## src/rtl/row_lifting_stream.sv

```systemverilog
// row_lifting_stream: streaming CDF 5/3 reversible lifting over one row.
// Consumes LENGTH unsigned samples, emits LENGTH/2 signed (s, d) pairs.
module row_lifting_stream #(
   parameter int DATA_W = 8,
   parameter int LENGTH = 512
) (
   input  logic              clk,
   input  logic              resetn,
   input  logic              in_valid,
   output logic              in_ready,
   input  logic [DATA_W-1:0] in_data,
   input  logic              in_last,
   output logic              out_valid,
   input  logic              out_ready,
   output logic [DATA_W+1:0] out_s,
   output logic [DATA_W+1:0] out_d,
   output logic              out_last,
   output logic              err
);

   localparam int OUT_W = DATA_W + 2;
   localparam int SW    = DATA_W + 3;
   localparam int IW    = $clog2(LENGTH);

   localparam logic [IW-1:0] LAST_I  = IW'(LENGTH - 1);
   localparam logic [IW-1:0] PAIR0_I = IW'(2);

   localparam logic [0:0] ST_FIRST = 1'b0;
   localparam logic [0:0] ST_RUN   = 1'b1;

   localparam logic signed [SW-1:0] RND = 2;

   logic [0:0]        st_q, st_d;
   logic [IW-1:0]     i_q, i_d;
   logic [DATA_W-1:0] xe_q, xe_d;
   logic [DATA_W-1:0] xo_q, xo_d;
   logic [OUT_W-1:0]  dp_q, dp_d;
   logic              ov_q, ov_d;
   logic [OUT_W-1:0]  s_q, s_d;
   logic [OUT_W-1:0]  d_q, d_d;
   logic              last_q, last_d;
   logic              err_q, err_d;

   logic acc, at_last, abort, emit;

   logic signed [SW-1:0]    xe_w, xo_w, xn_w;
   logic signed [SW-1:0]    sum_x, d_w, dl_w, sum_d;
   logic signed [OUT_W-1:0] s_w;

   assign in_ready  = resetn && (!ov_q || out_ready);
   assign out_valid = ov_q;
   assign out_s     = s_q;
   assign out_d     = d_q;
   assign out_last  = last_q;
   assign err       = err_q;

   // Lifting datapath; at the last index x[LENGTH] mirrors to x[LENGTH-2].
   always_comb begin
      xe_w = SW'(xe_q);
      if (at_last) begin
         xo_w = SW'(in_data);
         xn_w = xe_w;
      end else begin
         xo_w = SW'(xo_q);
         xn_w = SW'(in_data);
      end
      sum_x = xe_w + xn_w;
      d_w   = xo_w - (sum_x >>> 1);
      dl_w  = (i_q == PAIR0_I) ? d_w : {dp_q[OUT_W-1], dp_q};
      sum_d = dl_w + d_w + RND;
      s_w   = OUT_W'(xe_w + (sum_d >>> 2));
   end

   // Handshake, framing and next-state selection.
   always_comb begin
      acc     = in_valid && in_ready;
      at_last = (i_q == LAST_I);
      abort   = acc && in_last && !at_last;
      emit    = acc && !abort &&
                (at_last || (st_q == ST_RUN && !i_q[0]));

      st_d   = st_q;
      i_d    = i_q;
      xe_d   = xe_q;
      xo_d   = xo_q;
      dp_d   = dp_q;
      ov_d   = ov_q;
      s_d    = s_q;
      d_d    = d_q;
      last_d = last_q;
      err_d  = abort || (acc && at_last && !in_last);

      if (acc) begin
         unique case (1'b1)
            abort || at_last: begin
               i_d  = '0;
               st_d = ST_FIRST;
            end
            default: begin
               i_d  = i_q + IW'(1);
               st_d = ST_RUN;
            end
         endcase
      end

      if (acc && !abort && !i_q[0])
         xe_d = in_data;
      if (acc && !abort && i_q[0] && !at_last)
         xo_d = in_data;

      if (emit) begin
         dp_d   = d_w[OUT_W-1:0];
         ov_d   = 1'b1;
         s_d    = s_w;
         d_d    = d_w[OUT_W-1:0];
         last_d = at_last;
      end else if (out_ready) begin
         ov_d = 1'b0;
      end
   end

   // State, history and output registers.
   always_ff @(posedge clk or negedge resetn) begin
      if (!resetn) begin
         st_q   <= ST_FIRST;
         i_q    <= '0;
         xe_q   <= '0;
         xo_q   <= '0;
         dp_q   <= '0;
         ov_q   <= 1'b0;
         s_q    <= '0;
         d_q    <= '0;
         last_q <= 1'b0;
         err_q  <= 1'b0;
      end else begin
         st_q   <= st_d;
         i_q    <= i_d;
         xe_q   <= xe_d;
         xo_q   <= xo_d;
         dp_q   <= dp_d;
         ov_q   <= ov_d;
         s_q    <= s_d;
         d_q    <= d_d;
         last_q <= last_d;
         err_q  <= err_d;
      end
   end

endmodule

```

## config.mk

```make
export PLATFORM = asap7
export DESIGN_NAME = row_lifting_stream
export DESIGN_NICKNAME = d
export VERILOG_FILES = /design/src/rtl/row_lifting_stream.sv
export SDC_FILE = /design/constraint.sdc
export NUM_CORES = 1
export LEC_CHECK = 0
export ABC_CLOCK_PERIOD_IN_PS = 990
export BUFFER_PORTS_ARGS = -buffer_cell BUFx2_ASAP7_75t_R
export CAP_MARGIN = 30
export CORE_MARGIN = 1
export CORE_UTILIZATION = 50
export CORNER = BC
export CTS_CLUSTER_DIAMETER = 10
export DETAILED_ROUTE_END_ITERATION = 8
export PLACE_DENSITY = 0.69
export SKIP_CTS_REPAIR_TIMING = 1
export SLEW_MARGIN = 30
export SYNTH_ARGS = -nofsm -noshare
export SYNTH_HDL_FRONTEND = slang
export SYNTH_SLANG_ARGS = --single-unit
export TNS_END_PERCENT = 30
```

## constraint.sdc

```tcl
# times in ps, capacitances in fF
create_clock -name clk -period 990 [get_ports clk]
set_clock_uncertainty 5 [all_clocks]
set_input_delay 99 -clock clk [delete_from_list [all_inputs] [get_ports clk]]
set_output_delay 99 -clock clk [all_outputs]
set_load 0.5 [all_outputs]
```

## asap7_excerpts/config.mk

```make
# From asap7/config.mk (excerpt)
# The design's config.mk overrides what is set with ?=.
export DONT_USE_CELLS          = *x1p*_ASAP7* *xp*_ASAP7*
export DONT_USE_CELLS          += SDF* ICG*
export MIN_ROUTING_LAYER       ?= M2
export MIN_CLK_ROUTING_LAYER   ?= M4
export MAX_ROUTING_LAYER       ?= M7
```

## asap7_excerpts/tech.lef

```lef
# From asap7/lef/asap7_tech_1x_201209.lef (excerpt)
LAYER M2
  TYPE ROUTING ;
  DIRECTION HORIZONTAL ;
  WIDTH 0.018 ;
  PITCH 0.045 0.036 ;
END M2
LAYER M3
  TYPE ROUTING ;
  DIRECTION VERTICAL ;
  PITCH 0.036 ;
  WIDTH 0.018 ;
END M3
LAYER M4
  TYPE ROUTING ;
  DIRECTION HORIZONTAL ;
  PITCH 0.048 ;
  WIDTH 0.024 ;
END M4
LAYER M5
  TYPE ROUTING ;
  DIRECTION VERTICAL ;
  PITCH 0.048 ;
  WIDTH 0.024 ;
END M5
LAYER M6
  TYPE ROUTING ;
  DIRECTION HORIZONTAL ;
  PITCH 0.064 ;
  WIDTH 0.032 ;
END M6
LAYER M7
  TYPE ROUTING ;
  DIRECTION VERTICAL ;
  PITCH 0.064 ;
  WIDTH 0.032 ;
  TYPE ROUTING ;
  DIRECTION VERTICAL ;
END M7
# From asap7/lef/asap7sc7p5t_28_R_1x_220121a.lef (excerpt)
SITE asap7sc7p5t
  CLASS CORE ;
  SIZE 0.054 BY 0.270 ;
END asap7sc7p5t
```

## asap7_excerpts/setRC.tcl

```tcl
# From asap7/setRC.tcl (excerpt)
# kohm/um and fF/um, for estimates until the routed wires are extracted.
set_layer_rc -layer M2 -resistance 4.62311E-02 -capacitance 1.84542E-01
set_layer_rc -layer M3 -resistance 3.63251E-02 -capacitance 1.53955E-01
set_layer_rc -layer M4 -resistance 2.03083E-02 -capacitance 1.89434E-01
set_layer_rc -layer M5 -resistance 1.93005E-02 -capacitance 1.71593E-01
set_layer_rc -layer M6 -resistance 1.18619E-02 -capacitance 1.76146E-01
set_layer_rc -layer M7 -resistance 1.25311E-02 -capacitance 1.47030E-01
set_wire_rc -signal -resistance 3.23151E-02 -capacitance 1.73323E-01
set_wire_rc -clock -resistance 5.13971E-02 -capacitance 1.44549E-01
```

## asap7_excerpts/cells.lib

```liberty
/* Parts of the Liberty data used for synthesis and timing (excerpt, values as in the source). It
   holds, for a selection of cell families, the type with the most total area after synthesis of the
   first run. It also covers part of the worst setup path after synthesis of the first run. Delay
   tables are given for some arcs of that path, cut to the rows and columns near its slews and
   loads. All files have the units and conditions of the first. Other cells, attributes and tables
   are omitted. */
/* asap7/lib/NLDM/asap7sc7p5t_AO_RVT_FF_nldm_211120.lib.gz */
library (asap7sc7p5t_AO_RVT_FF_nldm_211120) {
  delay_model : table_lookup;
  capacitive_load_unit (1,ff);
  leakage_power_unit : "1pW";
  time_unit : "1ps";
  voltage_unit : "1V";
  input_threshold_pct_fall : 50;
  input_threshold_pct_rise : 50;
  nom_temperature : 0;
  nom_voltage : 0.77;
  output_threshold_pct_fall : 50;
  output_threshold_pct_rise : 50;
  slew_lower_threshold_pct_fall : 10;
  slew_lower_threshold_pct_rise : 10;
  slew_upper_threshold_pct_fall : 90;
  slew_upper_threshold_pct_rise : 90;
  operating_conditions (PVT_0P77V_0C) {
    process : 1;
    temperature : 0;
    voltage : 0.77;
  }
  cell (AO21x1_ASAP7_75t_R) {
    area : 0.08748;
    leakage_power () {
      value : 82.0151;
    }
    pin (Y) {
      direction : output;
      function : "(A1 * A2) + (B)";
    }
    pin (A1) {
      direction : input;
      capacitance : 0.620008;
    }
    pin (A2) {
      direction : input;
      capacitance : 0.634173;
    }
    pin (B) {
      direction : input;
      capacitance : 0.634463;
    }
  }
}
/* asap7/lib/NLDM/asap7sc7p5t_INVBUF_RVT_FF_nldm_220122.lib.gz */
library (asap7sc7p5t_INVBUF_RVT_FF_nldm_211120) {
  lu_table_template (delay_template_7x7_x1) {
    variable_1 : input_net_transition;
    variable_2 : total_output_net_capacitance;
  }
  cell (BUFx3_ASAP7_75t_R) {
    area : 0.08748;
    pin (Y) {
      direction : output;
      function : "A";
      timing () {
        related_pin : "A";
        timing_sense : positive_unate;
        timing_type : combinational;
        cell_fall (delay_template_7x7_x1) {
          index_1 ("5, 10, 20");
          index_2 ("2.88, 5.76");
          values ( \
            "13.7857, 16.5021", \
            "15.4008, 18.1104", \
            "18.4813, 21.196" \
          );
        }
      }
    }
    pin (A) {
      direction : input;
      capacitance : 0.693513;
    }
  }
  cell (INVx1_ASAP7_75t_R) {
    area : 0.04374;
    pin (Y) {
      direction : output;
      function : "!A";
      timing () {
        related_pin : "A";
        timing_sense : negative_unate;
        timing_type : combinational;
        cell_fall (delay_template_7x7_x1) {
          index_1 ("10, 20, 40");
          index_2 ("0.72, 1.44, 2.88, 5.76");
          values ( \
            "5.91043, 7.93671, 11.3697, 17.9746", \
            "7.4414, 10.1602, 14.3589, 21.2492", \
            "9.35102, 13.0167, 18.6943, 27.2499" \
          );
        }
      }
    }
    pin (A) {
      direction : input;
      capacitance : 0.683716;
    }
  }
}
/* asap7/lib/NLDM/asap7sc7p5t_SIMPLE_RVT_FF_nldm_211120.lib.gz */
library (asap7sc7p5t_SIMPLE_RVT_FF_nldm_250407) {
  lu_table_template (delay_template_7x7) {
    variable_1 : input_net_transition;
    variable_2 : total_output_net_capacitance;
  }
  cell (AND2x2_ASAP7_75t_R) {
    area : 0.08748;
    cell_leakage_power : 91.3895;
    leakage_power () {
      value : 91.3895;
    }
    pin (Y) {
      direction : output;
      function : "(A * B)";
    }
    pin (A) {
      direction : input;
      capacitance : 0.565527;
    }
    pin (B) {
      direction : input;
      capacitance : 0.577011;
    }
  }
  cell (OR5x1_ASAP7_75t_R) {
    area : 0.11664;
    pin (Y) {
      direction : output;
      function : "(A) + (B) + (C) + (D) + (E)";
      timing () {
        related_pin : "D";
        timing_sense : positive_unate;
        timing_type : combinational;
        cell_fall (delay_template_7x7) {
          index_1 ("10, 20, 40");
          index_2 ("0.72, 1.44");
          values ( \
            "31.9488, 35.1254", \
            "33.6021, 36.7786", \
            "36.3921, 39.5975" \
          );
        }
      }
    }
    pin (A) {
      direction : input;
      capacitance : 0.56734;
    }
    pin (B) {
      direction : input;
      capacitance : 0.522478;
    }
    pin (C) {
      direction : input;
      capacitance : 0.520474;
    }
    pin (D) {
      direction : input;
      capacitance : 0.52088;
    }
    pin (E) {
      direction : input;
      capacitance : 0.561649;
    }
  }
  cell (XNOR2x1_ASAP7_75t_R) {
    area : 0.17496;
    pin (Y) {
      direction : output;
      function : "(A * B) + (!A * !B)";
      timing () {
        related_pin : "A";
        timing_sense : non_unate;
        timing_type : combinational;
        cell_rise (delay_template_7x7) {
          index_1 ("5, 10, 20");
          index_2 ("0.72, 1.44");
          values ( \
            "7.4134, 9.39428", \
            "8.98155, 10.9251", \
            "11.4576, 13.867" \
          );
        }
      }
    }
    pin (A) {
      direction : input;
      capacitance : 1.68122;
    }
    pin (B) {
      direction : input;
      capacitance : 1.69924;
    }
  }
  cell (XNOR2x2_ASAP7_75t_R) {
    area : 0.16038;
    cell_leakage_power : 154.365;
    leakage_power () {
      value : 154.365;
    }
    pin (Y) {
      direction : output;
      function : "(A * B) + (!A * !B)";
    }
    pin (A) {
      direction : input;
      capacitance : 1.08224;
    }
    pin (B) {
      direction : input;
      capacitance : 1.01434;
    }
  }
}
/* asap7/lib/NLDM/asap7sc7p5t_SEQ_RVT_FF_nldm_220123.lib */
library (asap7sc7p5t_SEQ_RVT_FF_nldm_220123) {
  lu_table_template (delay_template_7x7) {
    variable_1 : input_net_transition;
    variable_2 : total_output_net_capacitance;
  }
  cell (DFFASRHQNx1_ASAP7_75t_R) {
    area : 0.37908;
    leakage_power () {
      value : 190.671;
    }
    pin (QN) {
      direction : output;
      function : "IQN";
      timing () {
        related_pin : "CLK";
        timing_sense : non_unate;
        timing_type : rising_edge;
        cell_fall (delay_template_7x7) {
          index_1 ("5, 10");
          index_2 ("2.88, 5.76");
          values ( \
            "46.7566, 56.3899", \
            "48.2945, 57.9249" \
          );
        }
      }
    }
    pin (CLK) {
      direction : input;
      capacitance : 0.503152;
    }
    pin (D) {
      direction : input;
      capacitance : 0.623429;
    }
    pin (RESETN) {
      direction : input;
      capacitance : 0.802909;
    }
    pin (SETN) {
      direction : input;
      capacitance : 1.16446;
    }
    ff (IQN,IQNN) {
      clear : "!SETN";
      clocked_on : "CLK";
      next_state : "!D";
      preset : "!RESETN";
    }
  }
}
```

# == Word level (Yosys, flattened, before mapping) ==
# Cells that the tools add are included.
# word_totals
regBits,49
in_bits,13
out_inout_bits,24
word_cells,46
# classes
addsub,6
eq_ne,2
n_mux,7
n_reduce_logical,22
# op_table
cell,n
two-way mux 8 bit,2
logical AND 1 bit,12
adder 11 bit,1
"adder 11 x 3 -> 11 bit, second input constant",1
two-way mux 11 bit,1
adder 9 x 9 -> 10 bit,1
adder 8 x 8 -> 9 bit,1
"adder 9 x 1 -> 9 bit, second input constant",1
"equality test 9 x 2 -> 1 bit, second input constant",1
"equality test 9 bit, second input constant",1
two-way mux 9 bit,1
subtractor 8 x 8 -> 9 bit,1
zero test 1 bit,5
logical OR 1 bit,4
two-way mux 1 bit,3
nonzero test 2 bit,1

# == Depth between registers and ports, before layout ==
# Gate-level depths: netlist of the first run.
# depth
word_depth,10
mapped_depth,30
depth_no_buf,26

# == Worst setup path before layout of the first run ==
# Ideal clock, no wire load.
# synth_path
path_kind,flip-flop to flip-flop
from,register i_q[6]
to,"register s_q[7], in the netlist out_s[7]"
setup_time_ps,14.7
arrival_ps,715.5
required_time_ps,970.3
path_slack_ps,254.8
path_stages_with_launch,29
path_buffers,3
synth_period_minus_slack_ps,735.2
cell_sequence,DFFASRHQNx1 -> OR5x1 -> BUFx3 -> BUFx6f -> OR2x2 -> BUFx2 -> OA21x2 -> FAx1 -> AND2x2 -> FAx1 -> INVx1 -> OA21x2 -> OA33x2 -> AO32x2 -> NAND2x1 -> FAx1 -> XOR2x2 -> AND2x2 -> FAx1 -> INVx1 -> FAx1 -> FAx1 -> INVx1 -> FAx1 -> INVx1 -> MAJx2 -> OA21x2 -> XNOR2x1 -> OA21x2
# synth_between
elab_chain_cells,8
elab_cells_between_ends,16
classes_between,add/sub: 5; eq/ne: 2; mux: 3; reduce/logical: 6
# synth_lines
element,line,source
from (decl),34,"logic [IW-1:0] i_q, i_d;"
from (signal assigned),137,i_q <= i_d;
equality test 9 bit,77,at_last = (i_q == LAST_I);
two-way mux 8 bit,60,if (at_last) begin
adder 8 x 8 -> 9 bit,67,sum_x = xe_w + xn_w;
subtractor 8 x 8 -> 9 bit,68,d_w = xo_w - (sum_x >>> 1);
two-way mux 11 bit,69,"dl_w = (i_q == PAIR0_I) ? d_w : {dp_q[OUT_W-1], dp_q};"
adder 11 bit,70,sum_d = dl_w + d_w + RND;
adder 11 x 3 -> 11 bit,70,
adder 9 x 9 -> 10 bit,71,s_w = OUT_W'(xe_w + (sum_d >>> 2));
to (signal assigned),131,s_q <= '0;
to (signal assigned),142,s_q <= s_d;
to (decl),39,"logic [OUT_W-1:0] s_q, s_d;"
# Several ways; a longest one is shown, not always the timed one.
# A chain may end at the register's enable or synchronous reset.

# == Worst setup path after layout of the first run ==
# layout_path
from,register i_q[0]
to,"register s_q[7], in the netlist out_s[7]"
# Same word-level chain as after synthesis.

# == Use of the excerpt's cells after synthesis of the first run ==
# synth_cells_by_type
cell,n,total_area_um2
DFFASRHQNx1,48,18.196
AO21x1,60,5.249
XNOR2x2,23,3.689
AND2x2,31,2.712
INVx1,60,2.624
OR5x1,6,0.700
XNOR2x1,3,0.525
BUFx3,4,0.350
other types (36),245,28.241
all cells,480,62.286

# == Cell delays on the worst setup path before layout of the first run ==
# Ideal clock, no wire load.
# synth_launch
path_kind,flip-flop to flip-flop
launch_clk_at_ps,0.0
# synth_arcs
cell,arc,edges,in_slew_ps,load_fF,arc_delay_ps
DFFASRHQNx1,CLK to QN,rise to fall,0.0,3.44,47.1
OR5x1,D to Y,fall to fall,29.5,0.69,34.8
BUFx3,A to Y,fall to fall,11.5,5.27,18.1
BUFx6f,A to Y,fall to fall,12.0,8.99,17.2
OR2x2,B to Y,fall to fall,11.1,4.37,22.6
BUFx2,A to Y,fall to fall,15.2,6.15,23.1
OA21x2,A2 to Y,fall to fall,18.3,2.24,22.1
FAx1,B to SN,fall to fall,10.2,1.64,39.1
AND2x2,A to Y,fall to fall,33.0,1.65,23.6
FAx1,CI to CON,fall to rise,8.5,0.68,14.3
INVx1,A to Y,rise to fall,24.8,3.77,17.7
OA21x2,B to Y,fall to fall,23.3,1.27,17.7
[6 not listed],-,-,-,-,-
FAx1,B to CON,fall to rise,9.4,1.90,22.4
INVx1,A to Y,rise to fall,37.6,1.65,13.5
FAx1,CI to CON,fall to rise,16.6,4.41,36.4
FAx1,CON to SN,rise to fall,66.5,2.24,25.3
FAx1,B to CON,fall to rise,42.1,0.68,24.6
INVx1,A to Y,rise to fall,31.0,2.90,16.8
FAx1,CI to CON,fall to rise,21.0,1.70,23.5
INVx1,A to Y,rise to fall,40.0,1.25,12.1
MAJx2,B to Y,fall to fall,15.0,0.65,22.0
OA21x2,A2 to Y,fall to fall,6.9,1.68,17.8
XNOR2x1,A to Y,fall to rise,8.7,0.65,8.4
OA21x2,A2 to Y,rise to rise,12.3,0.62,15.8
# synth_path_end
arrival_ps,715.5
required_time_ps,970.3
path_slack_ps,254.8

==> metrics.md, run 1 <==
| Metric | Value |
|---|---|
| Inst Count DP | 614 |
| Cell mode on critical path | FAx1 |
| Routed wl M3 | 588 um |
| DRT antenna net count | 0 |
| CP required | 1018 ps |
| CTS tree | done |
| Crit-path max FO | 21 |
| Most frequent cells in the layout | INVx1, AO21x1, DFFASRHQNx1, TIEHIx1, BUFx2 |
| Pre-antenna DRT Iters | 3 |
| Total track usage | 0.0820 |
| Via count | 4,320 |
| Vias in the first global route | 3,944 |
| Crit path time final | 810 ps |
| Post-synth cell types | 44 |
| GRT overflow | 0 |
| Drt wl/cell | 1.85 um |
| Count of final hold-check violations | 0 |
| WP data arrival | 839 ps |
| Post-DP HPWL | approximately 900 um |
| Hold WC Path Type | reg -> reg |
| GPL Wtd Cong | between 0.5 and 0.6 |
| Port bufs | 36 |
| Post-synth ARST share | 1.00 |
| Clock slew at reported path FFs | ~22 ps |
| Clock buffer depth | 2 |
| CP Capture Type | flop |
| Layout Cells excl Fill | just over 600 |
| Layout Area Growth over Synthesis | 8.66% |
| Chip Width | 13.2 um |
| Mapped Area | 62.3 um2 |
| M2 WL | around 460 um |
| Setup_tns | 0 ps |
| Largest net degree at the start of global routing | 48 |
| Layout cell share with drive strength beyond 1 | 0.335 |
| RSZ-0062 raised after global routing | no |
| Status | completed |
| Ys flop type | DFFASRHQNx1 |
| Tightest Pin Transition | roughly 140 ps |
| Max cap viols | 0 |
| Later-pin clock latency in the skew report | roughly 45 ps |
| Core area | about 120 um2 |
| DRC Markers | 0 |
| Rows | 41 |
| Die height | about 13 um |
| Setup-failing EPs final | 0 |
| Warnings, synthesis | 1 |
| Diode count | 0 |
| Post-Route WL | 1150 um |
| Critical Setup Path Class | reg -> reg |
| Slowest cell on crit path | OR4x1 |
| Post-synth top area share | 0.292 |
| Area leader, netlist | DFFASRHQNx1 |
| Final #Nets | between 500 and 600 |
| Die footprint | 173 um2 |
| Mapped Cells | 480 |
| Final Max Slew Viols | 0 |
| Crit path launch type | flop |
| Clock sinks | 48 |
| Seq cells post-synth | 48 |
| First-pass GRT wire length | 1880 um |
| Post-DR vias/cell | 6.95 |
| Number of CTS-inserted buffers | 5 |
| Initial Util | 0.506 |
| I/O Pins | 37 |
| Iter 0 DRT Violations | 119 |
| Root Driver | BUFx4 |
| Max-slew headroom | 0.552 |
| Htree depth | 2 |
| Detail Route M4 WL | 77 um |
| Register area share after synthesis | 0.292 |
| Max Fclk | 1230 MHz |
| R2R setup slack | 180 ps |
| Critical Path Max Stage Delay | 85 ps |
| Ranking of synthesized cells by area | DFFASRHQNx1, AO21x1, XNOR2x2, AND2x2, FAx1 |
| Tcrit/Tclk final | 0.819 |
| Avg Cell Area, Syn | around 0.13 um2 |
[sequential cells by signal (all words and copies together), names as in the netlist]
name       flops
err            1
i_q            9
out_d          9
out_last       1
out_s         10
out_valid      1
st_q           1
xe_q           8
xo_q           8
[worst max-delay path: cells and delay by family (launching register included)]
family,cells,cell delay [ps]
simple gates,5,190
xor+xnor,2,42
compound gates,6,138
fa+ha+maj,8,283
buf+inv,4,63
flops,1,68
[cells by family after synthesis]
kind of cell	after synthesis	share of synthesized area
xor gates and xnor gates	39	0.101
adders and majority gates	19	0.0552
buffers and inverters	93	0.0854
AOI/OAI and AO/OA	143	0.260
other	1	0.000702
and+or+nand+nor	137	0.206
DFF	48	0.292
[cell usage after synthesis (7+ instances only)]
library cell / n
XNOR2x2: 23
OA21x2: 26
OR2x2: 9
INVx1: 60
OAI21x1: 11
OA22x2: 7
NOR2x1: 25
OR3x1: 16
DFFASRHQNx1: 48
FAx1: 13
BUFx2: 25
AND3x1: 13
NAND2x1: 24
AO21x1: 60
XOR2x2: 13
AND2x2: 31
[worst paths after layout]
path                       depth (start not counted)        end       from
min in group asynchronous                          1   out_s[1]     resetn
min                                                1  out_valid  out_valid
max in group asynchronous                          2   out_d[4]     resetn
max reg2reg                                       25   out_s[7]     i_q[0]
min reg2reg                                        1  out_valid  out_valid
max                                               25   out_s[7]     i_q[0]
[final cells by class]
| cell class | instances | area (um2) |
|---|---|---|
| tie cells | 48 | 2.10 |
| repair buffers | 38 | 2.92 |
| inverters | 60 | 2.62 |
| multi-input cells | 338 | 38.7 |
| flip-flops and latches | 48 | 18.2 |
| clock inverters | 3 | 0.219 |
| clock buffers | 5 | 0.510 |
| well taps | 82 | 2.39 |
| fillers | 688 | 55.5 |
[layer usage]
layer  GRT usage  up-vias  part of all wire
M7             0        -                 0
M6             0        0                 0
M5        0.0195        0             0.020
M4        0.0225       24             0.067
M3         0.168      178              0.51
M2         0.190     2459              0.40
M1             -     1659                 -
[through the flow]
stage	cell area, um2	hold WS [ps]	setup slack [ps]	utilization
detailed placement	67.0	35.9	183	0.544
finish	67.7	36.3	180	0.550
global placement	66.7	35.8	194	0.542
global route	67.7	37.4	152	0.550
CTS	67.7	36.1	179	0.550
floorplan	64.3	34.1	255	-
Power of run 1 is not shown: default switching activity piles up to over one toggle a cycle in this logic, so the estimate is an artifact.
==> inputs of run 2 (changes only) <==
ABC_CLOCK_PERIOD_IN_PS = 740   (was 990)
PLACE_DENSITY = 0.72   (was 0.69)
clock period = 740 ps   (was 990 ps; I/O delays follow)
==> run 2 against run 1 <==
Compared with the run above: hold slack worse by 6.6 ps; critical path type unchanged; critical path depth is 1 higher; utilization is 0.72 points higher; routed wire length is 0.96% higher; register-to-register slack worse by 140 ps.
==> metrics.md, run 2 (synthesis results as in run 1) <==
| Metric | Value |
|---|---|
| CP Capture Type | flop (unchanged) |
| Post-Route WL | 1160 um (was 1150 um) |
| Status | completed (unchanged) |
| Hold Path Origin | out_ready (was out_valid) |
| Critical Path Max Stage Delay | 65 ps (was 85 ps) |
| Drt wl/cell | 1.83 um (was 1.85 um) |
| Die height | 13.2 um (unchanged) |
| Diode count | 0 (unchanged) |
| Crit-path max FO | 5 (was 21) |
| Die footprint | 173 um2 (unchanged) |
| Routed wl M3 | 595 um (was 588 um) |
| Iter 0 DRT Violations | 97 (was 119) |
| Pre-antenna DRT Iters | 4 (was 3) |
| Layout Area Growth over Synthesis | 10.1% (was 8.66%) |
| Count of final hold-check violations | 0 (unchanged) |
| CTS tree | done (unchanged) |
| RSZ-0062 raised after global routing | no (unchanged) |
| Clock buffer depth | 2 (unchanged) |
| Tcrit/Tclk final | 0.941 (was 0.819) |
| Final instance area | 68.6 um2 (was 67.7 um2) |
| First-pass GRT wire length | 1910 um (was 1880 um) |
| Footprint of the multi-input gates | 38.7 um2 (unchanged) |
| FF-to-FF Start | i_q[6] (was i_q[0]) |
| Vias in the first global route | 4,099 (was 3,944) |
| CP Depth | 26 (was 25) |
| Final Max Slew Viols | 0 (unchanged) |
| R2R depth | 26 (was 25) |
| R2R setup slack | 44 ps (was 180 ps) |
| I/O Pins | 37 (unchanged) |
| DRT antenna net count | 0 (unchanged) |
| Tightest Pin Transition | 129 ps (was 143 ps) |
| Setup-failing EPs final | 0 (unchanged) |
| Dpl ws | 48.0 ps (was 183 ps) |
| Htree depth | 2 (unchanged) |
| Clock sinks | 48 (unchanged) |
| Initial Util | 0.506 (unchanged) |
| Hold Crit Depth | 2 (was 1) |
| Later-pin clock latency in the skew report | 45 ps (about the same) |
| Layout cell share with drive strength beyond 1 | 0.347 (was 0.335) |
| CP required | 766 ps (was 1018 ps) |
| Max-slew headroom | 0.598 (was 0.552) |
| Setup_tns | 0 ps (unchanged) |
| Chip Width | 13.2 um (unchanged) |
| Critical Setup Path Class | reg -> reg (unchanged) |
| Hold WC Path Type | in -> reg (was reg -> reg) |
| Filler Cells Inserted | 699 (was 688) |
| Detail Route M4 WL | 74 um (was 77 um) |
| GRT overflow | 0 (unchanged) |
| Post-DR vias/cell | 6.92 (was 6.95) |
| Max cap viols | 0 (unchanged) |
| Rows | 41 (unchanged) |
| Max Fclk | 1440 MHz (was 1230 MHz) |
| GPL Wtd Cong | 0.587 (was 0.538) |
| Port bufs | 36 (unchanged) |
| CP bufs+invs | 5 (was 4) |
| Most frequent cells in the layout | INVx1, AO21x1, DFFASRHQNx1, TIEHIx1, BUFx2 (unchanged) |
| DRC Markers | 0 (unchanged) |
| Crit path launch type | flop (unchanged) |
| M2 WL | 465 um (was 459 um) |
| Total track usage | 0.0825 (was 0.0820) |
| Dpl cell area | 67.9 um2 (was 67.0 um2) |
| Crit path time final | 696 ps (was 810 ps) |
| Hold EP | out_valid (unchanged) |
| Final #Nets | 576 (was 565) |
| Root Driver | BUFx4 (unchanged) |
| Slowest cell on crit path | FAx1 (was OR4x1) |
| Worst Slack Setup Final | 43.9 ps (was 180 ps) |
| Cell mode on critical path | FAx1 (unchanged) |
| Core area | 123 um2 (unchanged) |
| R2R Path End | out_s[7] (unchanged) |
| Top delay family on crit path | adder cells (unchanged) |
| Max reg flops | 10 (unchanged) |
| Reg area | 18.2 um2 (unchanged) |
| Via count | 4,373 (was 4,320) |
| Largest net degree at the start of global routing | 50 (was 48) |
| Number of CTS-inserted buffers | 5 (unchanged) |
| Clock slew at reported path FFs | 19 ps (was 22 ps) |
| WP data arrival | 722 ps (was 839 ps) |
| Post-DP HPWL | 914 um (was 891 um) |
==> run 2: cell types whose count changed in the layout (fill, tap and decap cells not counted), sizes merged <==
cell	delta
BUF	+11
INV	-1
==> run 2: metrics by stage <==
step,instances,utilization,hold WS [ps]
finish,632,0.557,29.7
global route,632,0.557,27.2
CTS,632,0.557,28.4
detailed placement,625,0.552,36.1
global placement,624,0.550,35.4
floorplan,527,-,34.1
==> run 2: worst max-delay path by stage <==
stage	slack, ps	startpoint	endpoint
global placement	59	i_q[6]	out_s[7]
floorplan	5	i_q[6]	out_s[7]
finish	44	i_q[6]	out_s[7]
CTS	44	i_q[6]	out_s[7]
detailed placement	48	i_q[4]	out_s[7]
global route	24	i_q[4]	out_s[7]
==> run 2: layout make-up <==
class	instances	area share
sequential	48	0.265
tie	48	0.0306
clock buffer	5	0.00744
timing repair buffer	49	0.0566
inverter	60	0.0383
clock inverter	2	0.00213
multi-input combinational	338	0.565
tap	82	0.0349
==> run 2: worst reg2reg max path: stages, from the launching register on <==
cell and delay [ps]:
DFFASRHQNx1 54, OR5x1 46, OR2x2 23, OA21x2 20, FAx1 41, AND2x2 26, FAx1 15, INVx1 19
OA21x2 19, OA33x2 25, AO32x2 33, NAND2x1 16, FAx1 35, BUFx3 20, XOR2x2 20, AND2x2 16
FAx1 25, INVx1 14, FAx1 65, FAx1 27, INVx1 18, FAx1 25, INVx1 13, MAJx2 23
OA21x2 18, XNOR2x1 9, OA21x2 16
==> run 2: per-layer routing <==
metal	up-vias	GRT usage	part of all wire
M6	0	0	0
M7	-	0	0
M4	23	0.0216	0.064
M3	185	0.174	0.51
M1	1682	-	-
M2	2483	0.186	0.40
M5	0	0.0195	0.020
Power of run 2 is left out for the same reason.
==> inputs of run 3 (changes only) <==
--- a/config.mk
+++ b/config.mk
@@ -6,5 +6,5 @@
 export NUM_CORES = 1
 export LEC_CHECK = 0
-export ABC_CLOCK_PERIOD_IN_PS = 740
+export ABC_CLOCK_PERIOD_IN_PS = 726
 export BUFFER_PORTS_ARGS = -buffer_cell BUFx2_ASAP7_75t_R
 export CAP_MARGIN = 30
@@ -12,7 +12,7 @@
 export CORE_UTILIZATION = 50
 export CORNER = BC
-export CTS_CLUSTER_DIAMETER = 10
+export CTS_CLUSTER_DIAMETER = 20
 export DETAILED_ROUTE_END_ITERATION = 8
-export PLACE_DENSITY = 0.72
+export PLACE_DENSITY = 0.69
 export SKIP_CTS_REPAIR_TIMING = 1
 export SLEW_MARGIN = 30
==> constraint.sdc (replaced) <==
# times in ps, capacitances in fF
create_clock -name clk -period 726 [get_ports clk]
set_clock_uncertainty 5 [all_clocks]
set_input_delay 36.3 -clock clk [delete_from_list [all_inputs] [get_ports clk]]
set_output_delay 36.3 -clock clk [all_outputs]
set_load 0.5 [all_outputs]
==> run 3 against run 2 <==
Compared with the run above: critical path depth did not move; design area rose by 0.64%; utilization rose by 0.36 points; hold slack got worse by 29 ps; flip-flop and latch count did not move; critical endpoint unchanged.
==> metrics.md, run 3 (synthesis results as in run 1) <==
| Metric | Value |
|---|---|
| Status | completed (unchanged) |
| Detail Route M4 WL | 93 um (was 74 um) |
| Diode count | 0 (unchanged) |
| Clock slew at reported path FFs | 21 ps (was 19 ps) |
| DRC Markers | 0 (unchanged) |
| Setup-failing EPs final | 0 (unchanged) |
| Later-pin clock latency in the skew report | 45 ps (about the same) |
| CP Capture Type | flop (unchanged) |
| Die footprint | 173 um2 (unchanged) |
| Pre-antenna DRT Iters | 3 (was 4) |
| Post-Route WL | 1160 um (about the same) |
| Clock sinks | 48 (unchanged) |
| CP required | 753 ps (was 766 ps) |
| Die height | 13.2 um (unchanged) |
| Chip Width | 13.2 um (unchanged) |
| WP data arrival | 723 ps (was 722 ps) |
| Iter 0 DRT Violations | 74 (was 97) |
| Core area | 123 um2 (unchanged) |
| Max Fclk | 1440 MHz (about the same) |
| Routed wl M3 | 607 um (was 595 um) |
| Setup_tns | 0 ps (unchanged) |
| Via count | 4,374 (was 4,373) |
| Initial Util | 0.506 (unchanged) |
| Crit-path max FO | 5 (unchanged) |
| Number of CTS-inserted buffers | 5 (unchanged) |
| Tcrit/Tclk final | 0.958 (was 0.941) |
| DRT antenna net count | 0 (unchanged) |
| Rows | 41 (unchanged) |
| Drt wl/cell | 1.83 um (about the same) |
| Final Max Slew Viols | 0 (unchanged) |
| Max-slew headroom | 0.592 (was 0.598) |
| Port bufs | 36 (unchanged) |
| I/O Pins | 37 (unchanged) |
| Root Driver | BUFx4 (unchanged) |
| GPL Wtd Cong | 0.542 (was 0.587) |
| Vias in the first global route | 4,114 (was 4,099) |
| M2 WL | 437 um (was 465 um) |
| Crit path time final | 695 ps (was 696 ps) |
| Tightest Pin Transition | 131 ps (was 129 ps) |
| Count of final hold-check violations | 0 (unchanged) |
| First-pass GRT wire length | 1910 um (about the same) |
| Htree depth | 2 (unchanged) |
| CTS tree | done (unchanged) |
| Crit path launch type | flop (unchanged) |
| Post-DR vias/cell | 6.89 (was 6.92) |
| Post-DP HPWL | 911 um (was 914 um) |
| Max reg flops | 10 (unchanged) |
| RSZ-0062 raised after global routing | no (unchanged) |
| Final #Nets | 578 (was 576) |
| Hold WC Path Type | in -> reg (unchanged) |
| Layout cell share with drive strength beyond 1 | 0.353 (was 0.347) |
| Layout Area Growth over Synthesis | 10.8% (was 10.1%) |
| GRT overflow | 0 (unchanged) |
| Largest net degree at the start of global routing | 50 (unchanged) |
| Filler Cells Inserted | 697 (was 699) |
| Total track usage | 0.0833 (was 0.0825) |
| Critical Setup Path Class | reg -> reg (unchanged) |
| Clock buffer depth | 2 (unchanged) |
| Most frequent cells in the layout | INVx1, AO21x1, DFFASRHQNx1, TIEHIx1, BUFx2 (unchanged) |
| Max cap viols | 0 (unchanged) |
-- run 3: cell count changes in the layout (fill, tap and decap cells not counted), sizes merged --
cell / delta
BUF: +4
INV: -1
-- run 3: layer usage --
metal | track usage | vias to the layer above | share of wire
M1 | - | 1684 | -
M6 | 0 | 0 | 0
M4 | 0.0232 | 23 | 0.080
M3 | 0.179 | 209 | 0.52
M2 | 0.185 | 2458 | 0.38
M5 | 0.0179 | 0 | 0.019
M7 | 0 | - | 0
-- run 3: cell type report --
type / count / area (um2) / share of cell area
clock buffers: 7 / 0.816 / 0.0118
inverters: 60 / 2.62 / 0.0380
clock inverters: 1 / 0.0729 / 0.00106
repair buffers: 51 / 4.02 / 0.0583
tie cells: 48 / 2.10 / 0.0304
flip-flops and latches: 48 / 18.2 / 0.264
well taps: 82 / 2.39 / 0.0347
multi-input cells: 338 / 38.8 / 0.562
-- run 3: path summary, 6_finish.rpt --
| path | from | endpoint | slack, ps | cells past startpoint |
|---|---|---|---|---|
| min | out_ready | out_valid | 1 | 3 |
| min in group asynchronous | resetn | out_s[1] | 10 | 2 |
| max | i_q[6] | out_s[7] | 31 | 26 |
| max reg2reg | i_q[6] | out_s[7] | 31 | 26 |
| max in group asynchronous | resetn | i_q[2] | 673 | 2 |
| min reg2reg | out_valid | out_valid | 36 | 1 |
-- run 3: worst max-delay path, stage by stage, from the launching register on --
cell and delay (ps):
DFFASRHQNx1 54, OR5x1 45, OR2x2 22, OA21x2 18, FAx1 41, AND2x2 24, FAx1 15, INVx1 19
OA21x2 19, OA33x2 25, AO32x2 34, NAND2x2 14, FAx1 36, BUFx3 20, XOR2x2 19, AND2x2 15
FAx1 23, INVx1 17, FAx1 66, FAx1 22, INVx1 20, FAx1 27, INVx1 13, MAJx2 22
OA21x2 18, XNOR2x1 9, OA21x2 16
-- run 3: metrics by stage --
stage	util	cells	instance area [um2]	setup slack (ps)	hold slack, ps
floorplan	-	527	64.4	0.436	14.4
global placement	0.550	624	67.8	43.7	35.3
detailed placement	0.552	625	68.0	33.3	35.9
CTS	0.559	633	68.9	30.2	-10.6
global route	0.560	635	69.0	2.76	-0.157
finish	0.560	635	69.0	30.6	1.20
Power of run 3 is left out for the same reason.
